--- src/rtl/mseq_pkg.sv ---
// Shared types and constants for the microsequencer.
package mseq_pkg;

    localparam int unsigned MSEQ_ADDR_W = 8;
    localparam int unsigned MSEQ_WORD_W = 16;
    // Control-word bit that ends a routine when MSEQ_END_BIT_EN is defined.
    localparam int unsigned END_BIT     = 15;

    typedef enum logic [1:0] {
        MSEQ_IDLE,
        MSEQ_RUN,
        MSEQ_FIN
    } mseq_state_e;

endpackage

--- src/rtl/mseq_sequencer.sv ---
// Microsequencer: fetches `len` consecutive control words from a ROM with a
// one-cycle registered read and issues them to the datapath under ready/valid
// back-pressure. Optional feature macro: MSEQ_END_BIT_EN (a word with END_BIT
// set ends the routine early when accepted).
module mseq_sequencer
    import mseq_pkg::*;
(
    input  logic                   clk,
    input  logic                   rst,
    input  logic                   start,
    input  logic [MSEQ_ADDR_W-1:0] entry_addr,
    input  logic [MSEQ_ADDR_W-1:0] len,
    input  logic                   abort,
    output logic                   busy,
    output logic                   done,
    output logic                   rom_en,
    output logic [MSEQ_ADDR_W-1:0] rom_addr,
    input  logic [MSEQ_WORD_W-1:0] rom_data,
    output logic [MSEQ_WORD_W-1:0] ctrl_word,
    output logic                   ctrl_valid,
    input  logic                   ctrl_ready
);

    mseq_state_e            state_q, state_d;
    logic [MSEQ_ADDR_W-1:0] upc_q, upc_d;
    logic [MSEQ_ADDR_W-1:0] remaining_q, remaining_d;
    // ROM output register holds a word not yet taken by the datapath.
    logic                   rv_q, rv_d;

    logic accept;
    logic end_hit;

    assign accept = rv_q & ctrl_ready;

`ifdef MSEQ_END_BIT_EN
    assign end_hit = accept & rom_data[END_BIT];
`else
    assign end_hit = 1'b0;
`endif

    // Next-state, fetch and completion logic.
    always_comb begin
        state_d     = state_q;
        upc_d       = upc_q;
        remaining_d = remaining_q;
        rv_d        = rv_q;
        rom_en      = 1'b0;
        done        = 1'b0;

        case (state_q)
            MSEQ_IDLE: begin
                if (start) begin
                    if (len != '0) begin
                        upc_d       = entry_addr;
                        remaining_d = len;
                        state_d     = MSEQ_RUN;
                    end else begin
                        state_d = MSEQ_FIN;
                    end
                end
            end
            MSEQ_RUN: begin
                if (abort) begin
                    rv_d    = 1'b0;
                    state_d = MSEQ_IDLE;
                end else if (end_hit) begin
                    // Early end: any word still in the ROM register is dropped.
                    rv_d    = 1'b0;
                    state_d = MSEQ_FIN;
                end else begin
                    // Fetch whenever the ROM register is free or being emptied now,
                    // so a released stall costs no bubble.
                    rom_en = (remaining_q != '0) && (!rv_q || ctrl_ready);
                    if (rom_en) begin
                        upc_d       = upc_q + 8'd1;
                        remaining_d = remaining_q - 8'd1;
                        rv_d        = 1'b1;
                    end else if (ctrl_ready) begin
                        rv_d = 1'b0;
                        if (accept && remaining_q == '0) begin
                            state_d = MSEQ_FIN;
                        end
                    end
                end
            end
            MSEQ_FIN: begin
                rv_d    = 1'b0;
                done    = !abort;
                state_d = MSEQ_IDLE;
            end
            default: begin
                rv_d    = 1'b0;
                state_d = MSEQ_IDLE;
            end
        endcase
    end

    // State registers with synchronous reset.
    always_ff @(posedge clk) begin
        if (rst) begin
            state_q     <= MSEQ_IDLE;
            upc_q       <= '0;
            remaining_q <= '0;
            rv_q        <= 1'b0;
        end else begin
            state_q     <= state_d;
            upc_q       <= upc_d;
            remaining_q <= remaining_d;
            rv_q        <= rv_d;
        end
    end

    assign busy       = (state_q != MSEQ_IDLE);
    assign rom_addr   = upc_q;
    assign ctrl_word  = rom_data;
    assign ctrl_valid = rv_q;

endmodule

--- config.mk ---
export PLATFORM = asap7
export DESIGN_NAME = mseq_sequencer
export DESIGN_NICKNAME = d
export VERILOG_FILES = /design/src/rtl/mseq_pkg.sv /design/src/rtl/mseq_sequencer.sv
export SDC_FILE = /design/constraint.sdc
export NUM_CORES = 1
export LEC_CHECK = 0
export ABC_AREA = 0
export BUFFER_PORTS_ARGS = -buffer_cell BUFx3_ASAP7_75t_R
export CAP_MARGIN = 5
export CELL_PAD_IN_SITES_DETAIL_PLACEMENT = 1
export CELL_PAD_IN_SITES_GLOBAL_PLACEMENT = 1
export CORE_UTILIZATION = 35
export CORNER = BC
export CTS_CLUSTER_DIAMETER = 40
export DETAILED_ROUTE_END_ITERATION = 10
export HOLD_SLACK_MARGIN = 8.0
export PLACE_DENSITY = 0.77
export REMOVE_ABC_BUFFERS = 1
export SYNTH_ARGS = -nofsm -noshare
export SYNTH_HDL_FRONTEND = slang
export SYNTH_SLANG_ARGS = --single-unit
--- constraint.sdc ---
# times in ps, capacitances in fF
create_clock -name clk -period 240 [get_ports clk]
set_input_delay 12 -clock clk [delete_from_list [all_inputs] [get_ports clk]]
set_output_delay 12 -clock clk [all_outputs]
set_load 0.5 [all_outputs]
==> summary.md, run 1 <==
| Metric | Value |
|---|---|
| Setup bufs post-CTS | 0 |
| Synthesized-area fraction occupied by adder cells | 0 |
| Compound-cell area share of the yosys netlist | 0.3304 |
| Diode count | 0 |
| Maximum fanout along the worst path | 10 |
| CP top delay family | flip-flops |
| FFs w/ async S/R, synth | 0 |
| Cell area after layout | around 25 sq um |
| Final ANT Viol Nets | 0 |
| M2 Track Usage GR | 0.1427 |
| Leak | roughly 15 nW |
| Gr ovfl total | 0 |
| CP Buf/Inv Count | 4 |
| DRT Wirelength | ~490 um |
| Final hold slack | slightly above 9 ps |
| Worst-Skew Late Latency | about 36 ps |
| Final setup fails | 0 |
| DIE AREA | 91.16 sq um |
| Multi-input gate area | around 12 sq um |
| TritonCTS clock tree | done |
| Slowest stage delay, CP | slightly above 60 ps |
| Root Buffer | BUFx2 |
| Gate Count Post-Synth | between 150 and 200 |
| Max-slew violations | 0 |
| Share of cells above drive strength 1 | 0.4663 |
| Initial drt markers | 38 |
| Unique masters post-synth | 26 |
| Top cell type's share of synthesized area | 0.2778 |
| Yosys reg bits | 19 |
| Max-Cap Viols | 0 |
| Clock sink total | 19 |
| Final cell utilization of the core | 0.4532 |
| TritonCTS Buffers | 3 |
| Worst path required time | about 230 ps |
| Vias in the first global route | 1695 |
| Post-DP HPWL | 358.3 um |
| Period minus WS final | ~210 ps |
| Largest cells by area after synthesis | DFFHQNx1 (28%), AO21x1 (7.5%), BUFx2 (7.3%) |
| Synthesized area | 19.95 sq um |
| Ys Warns | 1 |
| Synth area leader | DFFHQNx1 |
| Endpoints failing hold | 0 |
| Via count | between 1500 and 2000 |
| Layout area overhead | 24.34% |
| Pin count of the biggest net entering global routing | 16 |
| Die W | 9.548 um |
| Port bufs | 32 |
| Core area | approximately 55 sq um |
| Die height | 9.548 um |
| Final worst-path cycle share | 0.8945 |
| WL/cell | about 1.9 um |
| Fillers | ~390 |
| Post-CTS Resized | 0 |
| Worst-path clk slew | around 25 ps |
| RSZ-0062 raised after global routing | false |
| Status | finished clean |
| R2R Setup Slk | about 26 ps |
| Clock Skews | 3.708 ps |
| PD cells | approximately 16000 mW/mm^2 |
| Simple-gate share of the synthesized area | 0.2339 |
| H-tree depth | 1 |
| Max_slew headroom | 0.8132 |
| CTS Buffer Depth | 2 |
| Critical path class | flip-flop to output pin |
| Critical path, cell by cell | INVx1 > BUFx3 > NAND2x1 > OR3x1 > INVx1 > BUFx3 |
| Storage cell area | between 5 and 6 sq um |
| Initial Util | 0.3645 |
| Cell Area, Placed | roughly 23 sq um |
| First-pass GRT wire length | between 700 and 800 um |
| Via density | around 6.5 |
| CP endpoint kind | output pin |
| Worst path slowest cell | DFFHQNx1 |
| Row count | 27 |
| Nets | around 250 |
| Mapped Avg Cell Area | about 0.12 sq um |
| Peak VDD IR | around 2.9 mV |
| Synth Flop Type | DFFHQNx1 |
| Xor-xnor portion of the synthesized cell area | 0.03216 |
| Total Routing Usage GR | 0.06912 |
| Least-Margin Pin Slew | 59.78 ps |
| M3 Use GR | 0.1270 |
| CP Launch Type | flip-flop |
| Combinational family with the most area after synthesis | compound AO/OA/AOI/OAI gates |
| Placer congestion estimate | around 0.52 |
| Grt peak-use layer | M2 |
| DR pass1 iterations | 4 |
| Sequential element share of the synthesized area | 0.2778 |
| Critical Path AT | 203 ps |
| I/O Pins | 65 |
| Hold Path Class | primary input to flip-flop |
| Residual DRC count | 0 |
| GR Util M4 | 0.04548 |
| F_max | between 4000 and 5000 MHz |
-- cells in the mapped netlist (2+ instances only) --
cell,n
XNOR2x2,2
OA211x2,9
NAND2x1,13
AO21x1,17
AND3x1,10
OR3x1,9
OR4x1,5
XOR2x2,2
BUFx2,20
OA21x2,13
AOI211x1,5
DFFHQNx1,19
AOI21x1,7
NOR2x1,2
AND2x2,7
OAI21x1,3
BUFx3,4
AND4x1,2
INVx1,16
-- cells in the final DEF, fill, tap and decap left out, drive strengths merged --
master | synthesis | routed
AND2 | 7 | 7
AND3 | 10 | 10
AND4 | 3 | 3
AO21 | 17 | 17
AO211 | 1 | 1
AO32 | 2 | 2
AOI21 | 7 | 7
AOI211 | 5 | 5
AOI221 | 1 | 1
BUF | 24 | 60
DFFHQN | 19 | 19
INV | 16 | 16
NAND2 | 13 | 13
NOR2 | 2 | 2
NOR3 | 1 | 1
OA21 | 13 | 13
OA211 | 9 | 9
OAI21 | 3 | 3
OR2 | 1 | 1
OR3 | 9 | 9
OR4 | 5 | 5
XNOR2 | 2 | 2
XOR2 | 2 | 2
-- path summary, 6_finish.rpt --
| kind | from | end | cells after the start |
|---|---|---|---|
| worst min register to register | remaining_q[6] | remaining_q[6] | 1 |
| worst max register to register | state_q[0] | rom_addr[1] | 5 |
| worst max-delay path | state_q[0] | rom_en | 6 |
| worst min-delay path | abort | ctrl_valid | 4 |
-- power breakdown --
part,leakage [nW],internal [mW],switching (mW)
combinational,11.4,0.0816,0.0628
clock,0.359,0.0452,0.0424
sequential,3.08,0.138,0.0166
total,14.9,0.265,0.122
-- per-layer routing --
layer	part of all wire	vias up	wire [um]
M1	-	662	-
M2	0.37	899	184
M3	0.42	103	206
M4	0.14	32	70
M5	0.043	14	21
M6	0.020	0	10
M7	0	-	0
-- kinds of logic after synthesis --
family / Yosys count
flip-flops: 19
AND/OR/NAND/NOR: 51
XOR/XNOR: 4
buffers and inverters: 40
AO/OA/AOI/OAI: 58
-- registers in the layout, indices dropped and copies added, names as in the netlist --
register	cells
remaining_q	8
rom_addr	8
state_q	2
ctrl_valid	1
-- tightest hold or removal path, stage by stage --
cell and delay (ps):
BUFx3 11, OR4x1 11, OA211x2 16, NOR2x1 6
-- through the flow --
step / setup TNS (ps) / setup WS [ps] / cells / power, mW
floorplan: -76.34 / -15.45 / 148 / 0.2565
global placement: 0 / 27.20 / 240 / 0.2963
detailed placement: 0 / 25.81 / 240 / 0.2970
CTS: 0 / 25.68 / 262 / 0.3877
global route: 0 / 16.44 / 262 / 0.3978
finish: 0 / 25.31 / 262 / 0.3864
-- final cells by class --
cell class | instances | area share
Inverter | 16 | 0.02822
Tap cell | 54 | 0.06349
Timing Repair Buffer | 56 | 0.1869
Sequential cell | 19 | 0.2234
Multi-Input combinational cell | 113 | 0.4797
Clock buffer | 4 | 0.01822
-- repair_timing --
action                                  in CTS  in global routing
endpoints found under the setup margin       0                  0
hold buffers                                18                  0
hold endpoints to repair                    14                  0
(Power assumes the default switching activity.)
==> run 2, diff against run 1 <==
PLACE_DENSITY = not set   (was 0.77)
PLACE_DENSITY_LB_ADDON = 0.1   (was not set)
==> run 2 against run 1 <==
Against the previous run:
- first-iteration DRC count down 47%
- cell count up 0.76%
- worst hold slack better by 6.1 ps
- via count down 1.6%
- utilization unchanged
- register-to-register slack about the same
==> summary.md, run 2 (synthesis gave the netlist of run 1 again) <==
| Metric | Value |
|---|---|
| DIE AREA | 91.16 sq um |
| Critical Path AT | between 200 and 250 ps |
| Post-CTS Resized | 0 |
| Critical path class | flip-flop to flip-flop |
| Worst path slowest cell | DFFHQNx1 |
| Via count | about 1700 |
| Clock sink total | 19 |
| Final hold slack | around 15 ps |
| Port bufs | 32 |
| Pre-CTS WS | 27.91 ps |
| Reg2reg end | rom_addr[4] |
| Initial drt markers | 20 |
| Layout area overhead | 24.34% |
| TritonCTS Buffers | 3 |
| R2R Setup Slk | between 20 and 30 ps |
| Pin count of the biggest net entering global routing | 16 |
| Worst path required time | around 270 ps |
| CP endpoint kind | flip-flop |
| First-pass GRT wire length | ~820 um |
| Via density | between 6 and 7 |
| R2r worst-path depth | 7 |
| Initial Util | 0.3645 |
| Max-slew violations | 0 |
| Die height | between 9 and 10 um |
| Reg2reg start | remaining_q[0] |
| Nets | roughly 250 |
| Critical path, cell by cell | AND4x2 > AO32x2 > AOI211x1 > BUFx3 > AO21x1 > AOI21x1 > BUFx2 |
| Total negative slack | 0 ps |
| Placer congestion estimate | ~0.52 |
| Leak | about 15 nW |
| Hold Path Class | primary input to flip-flop |
| DRT Wirelength | ~520 um |
| RSZ-0062 raised after global routing | false |
| Core area | 54.72 sq um |
| Residual DRC count | 0 |
| Worst-Skew Late Latency | 35 ps |
| Setup bufs post-CTS | 0 |
| Endpoints failing hold | 0 |
| Maximum fanout along the worst path | 11 |
| Row count | 27 |
| Final ANT Viol Nets | 0 |
| Diode count | 0 |
| Setup slack after layout | approximately 26 ps |
| PD cells | between 10000 and 15000 mW/mm^2 |
| Hold Path Cell Cnt | 4 |
| Fillers | between 400 and 500 |
| Peak VDD IR | about 2.8 mV |
| TritonCTS clock tree | done |
| Commonest non-fill, non-tap cell in the layout | BUFx3 |
| Max-Cap Viols | 0 |
| Least-Margin Pin Slew | between 70 and 80 ps |
| Final setup fails | 0 |
| Share of cells above drive strength 1 | 0.4714 |
| Worst-path clk slew | roughly 25 ps |
| CTS Buffer Depth | 2 |
| Clock Skews | about 2.7 ps |
| Overall Power | 0.3638 mW |
| H-tree depth | 1 |
| Total Routing Usage GR | 0.07321 |
| CP Launch Type | flip-flop |
| Most frequent cells in the layout | BUFx3 (39), BUFx2 (23), DFFHQNx1 (19) |
| Vias in the first global route | between 1500 and 2000 |
| Root Buffer | BUFx2 |
| HP Start | start |
| Worst hold endpoint | state_q[1] |
| Max_slew headroom | 0.7698 |
| DR pass1 iterations | 2 |
| WL/cell | approximately 2.0 um |
| Die W | around 9.5 um |
| CTS Hold Bufs | 19 |
| Post-DP HPWL | ~370 um |
| Slowest stage delay, CP | 50 ps |
| Period minus WS final | 213.6 ps |
| F_max | between 4000 and 5000 MHz |
| Status | finished clean |
| Final worst-path cycle share | 0.8901 |
| I/O Pins | 65 |
| Gr ovfl total | 0 |
run 2: changes by cell type in the layout (fill, tap and decap cells not counted):
cell    delta
BUFx3      +1
BUFx2      +2
BUFx12     -1
run 2: metrics by stage:
| stage | std cells | area [sq um] | utilization |
|---|---|---|---|
| after floorplan | 148 | 18.14 | - |
| after global placement | 241 | 23.12 | 0.4226 |
| after detailed placement | 241 | 23.12 | 0.4226 |
| after CTS | 264 | 24.80 | 0.4532 |
| after global routing | 264 | 24.80 | 0.4532 |
| final | 264 | 24.80 | 0.4532 |
run 2: worst max path at each step:
| stage | start | to | slack, ps | cells after the start |
|---|---|---|---|---|
| 2_1_floorplan | state_q[0] | remaining_q[6] | -15 | 5 |
| 3_3_place_gp | remaining_q[0] | rom_addr[2] | 31 | 6 |
| 3_5_place_dp | remaining_q[0] | rom_addr[2] | 28 | 6 |
| 4_1_cts | state_q[1] | rom_addr[4] | 29 | 6 |
| 5_1_grt | state_q[1] | rom_addr[4] | 22 | 6 |
| 6_report | remaining_q[0] | rom_addr[4] | 26 | 7 |
run 2: worst max-delay path, delay by kind of cell, from the launching register on:
kind,cells,cell delay [ps]
buffers and inverters,2,41
and+or+nand+nor,1,39
DFF,1,50
AOI/OAI and AO/OA,4,76
run 2: cell type report:
type                    count  area, sq um  area share
repair buffers             58        4.797      0.1934
multi-input cells         113        11.90      0.4797
flip-flops and latches     19        5.540      0.2234
well taps                  54        1.575     0.06349
clock buffers               4       0.2916     0.01176
inverters                  16       0.6998     0.02822
run 2: power breakdown:
part           switching, mW  total (mW)  internal (mW)  leakage (nW)
Combinational         0.0650       0.148         0.0828          11.6
Sequential            0.0152       0.153          0.138          3.08
Clock                 0.0405      0.0629         0.0224         0.174
Total                  0.121       0.364          0.243          14.8
run 2: routing by layer:
metal,up-vias,wire [um],track usage
M1,666,-,-
M2,873,188,0.1454
M3,82,234,0.1415
M4,44,48,0.03675
M5,14,34,0.02591
M6,4,10,0.01398
M7,-,0,0
==> run 3, diff against run 2 <==
BUFFER_PORTS_ARGS = not set   (was -buffer_cell BUFx3_ASAP7_75t_R)
DONT_BUFFER_PORTS = 1   (was not set)
==> run 3 against run 2 <==
Against the previous run:
- first-iteration DRC count rose by 30%
- critical endpoint is now rom_addr[0]
- utilization fell by 0.88 points
- largest cell class unchanged
- clock-buffer cell count did not move
- critical path type unchanged
- design area fell by 1.9%
- maximum frequency fell by 6.4%
- routed wire length fell by 0.58%
- via count fell by 1.2%
- setup slack got worse by 15 ps
- largest power group unchanged
- die area did not move
- combinational power fell by 4%
- flip-flop and latch count did not move
- cell count fell by 1.9%
==> summary.md, run 3 (synthesis gave the netlist of run 1 again) <==
| Metric | Value |
|---|---|
| Status | finished clean |
| GR Util M4 | 0.03215 |
| Share of cells above drive strength 1 | 0.4585 |
| HP Start | start |
| Core area | 54.72 sq um |
| Worst-path clk slew | 27 ps |
| Max-slew violations | 0 |
| Setup bufs post-CTS | 0 |
| Port bufs | 0 |
| RSZ-0062 raised after global routing | false |
| CTS Hold Bufs | 47 |
| Final setup fails | 0 |
| DIE AREA | 91.16 sq um |
| Post-route non-filler standard cell count | ~260 |
| Pin count of the biggest net entering global routing | 16 |
| Worst path required time | around 270 ps |
| Placer congestion estimate | slightly above 0.5 |
| Row count | 27 |
| Layout area overhead | 21.93% |
| Total negative slack | 0 ps |
| Critical path, cell by cell | AND4x2 > AO32x2 > AO211x2 > AO21x1 > BUFx2 > AO32x1 > BUFx2 |
| Initial drt markers | 26 |
| Crit-path most repeated cell | BUFx2 |
| WL/cell | 1.981 um |
| H-tree depth | 1 |
| WL M3 | around 230 um |
| Hold Path Class | primary input to flip-flop |
| Max_slew headroom | 0.7860 |
| Reg2reg end | rom_addr[0] |
| PD cells | around 17000 mW/mm^2 |
| M4 wire len | 46 um |
| Final ANT Viol Nets | 0 |
| Leak | 14.33 nW |
| Maximum fanout along the worst path | 15 |
| TritonCTS Buffers | 3 |
| TritonCTS clock tree | done |
| Diode count | 0 |
| CP endpoint kind | flip-flop |
| F_max | 4381 MHz |
| Post-CTS Resized | 0 |
| DR pass1 iterations | 3 |
| Period minus WS final | roughly 230 ps |
| Endpoints failing hold | 0 |
| Most frequent cells in the layout | BUFx2 (50), DFFHQNx1 (19), AO21x1 (17) |
| Gr ovfl total | 0 |
| Residual DRC count | 0 |
| CP Launch Type | flip-flop |
| CTS Buffer Depth | 2 |
| M3 Use GR | 0.1408 |
| R2r worst-path depth | 7 |
| Total Routing Usage GR | 0.07075 |
| First-pass GRT wire length | 796 um |
| Initial Util | 0.3645 |
| Commonest non-fill, non-tap cell in the layout | BUFx2 |
| Worst path slowest cell | DFFHQNx1 |
| Cell Area, Placed | slightly above 20 sq um |
| Via density | around 6.4 |
| Via count | around 1700 |
| Final hold slack | roughly 11 ps |
| Critical path class | flip-flop to flip-flop |
| Die height | around 9.5 um |
| Final cell utilization of the core | 0.4444 |
| Cell area after layout | 24.32 sq um |
| Nets | 243 |
| DRT Wirelength | 513 um |
| Setup slack after layout | between 10 and 15 ps |
| Root Buffer | BUFx2 |
| Least-Margin Pin Slew | between 60 and 70 ps |
| Slowest stage delay, CP | 50 ps |
| Reg2reg start | remaining_q[0] |
| Overall Power | 0.4114 mW |
| Grt peak-use layer | M3 |
| Die W | 9.548 um |
| DRT M2 WL | between 150 and 200 um |
| Worst hold endpoint | state_q[0] |
| Critical Path AT | ~260 ps |
| Final worst-path cycle share | 0.9512 |
| Placed cells | around 210 |
| Peak VDD IR | between 4 and 5 mV |
| Vias in the first global route | between 1500 and 2000 |
| M2 Track Usage GR | 0.1393 |
| Pre-CTS WS | approximately 28 ps |
| Hold Path Cell Cnt | 5 |
| Worst-Skew Late Latency | around 36 ps |
| Clock sink total | 19 |
| Max-Cap Viols | 0 |
| I/O Pins | 65 |
| Clock Skews | ~3.3 ps |
| Post-DP HPWL | about 360 um |
| R2R Setup Slk | 12 ps |
==> run 3: cell count changes in the layout (fill, tap and decap cells not counted) <==
cell / before / now
BUFx2: 23 / 50
BUFx24: 0 / 1
BUFx3: 39 / 6
==> run 3: critical path, delay by kind of cell (launching register included) <==
kind	cells	cell delay (ps)
flip-flops	1	50
AO/OA/AOI/OAI	4	104
AND/OR/NAND/NOR	1	39
buffers and inverters	2	26
==> run 3: area by class of cell <==
cell class / instances / area [sq um]
multi-input combinational: 113 / 11.90
sequential: 19 / 5.540
timing repair buffer: 53 / 3.951
fill: 397 / 30.40
tap: 54 / 1.575
inverter: 16 / 0.6998
clock buffer: 4 / 0.6561
==> run 3: layer usage <==
metal	vias to the layer above	share of wire
M7	-	0
M6	4	0.019
M5	14	0.066
M4	44	0.090
M3	65	0.45
M2	880	0.37
M1	656	-
==> run 3: worst max path at each step <==
| stage | startpoint | to | slack (ps) | cells past startpoint |
|---|---|---|---|---|
| final | remaining_q[0] | rom_addr[0] | 12 | 7 |
| after global routing | remaining_q[0] | rom_addr[0] | 5 | 7 |
| after CTS | remaining_q[0] | rom_addr[0] | 14 | 7 |
| after detailed placement | remaining_q[2] | rom_addr[2] | 28 | 6 |
| after global placement | remaining_q[2] | rom_addr[2] | 32 | 6 |
| after floorplan | state_q[0] | remaining_q[6] | -15 | 5 |
==> run 3: report_power, final <==
group          total (mW)  leakage, nW  switching, mW  internal [mW]
combinational       0.142         10.7         0.0638         0.0780
clock               0.116        0.587         0.0439         0.0724
sequential          0.153         3.08         0.0154          0.138
total               0.411         14.3          0.123          0.288
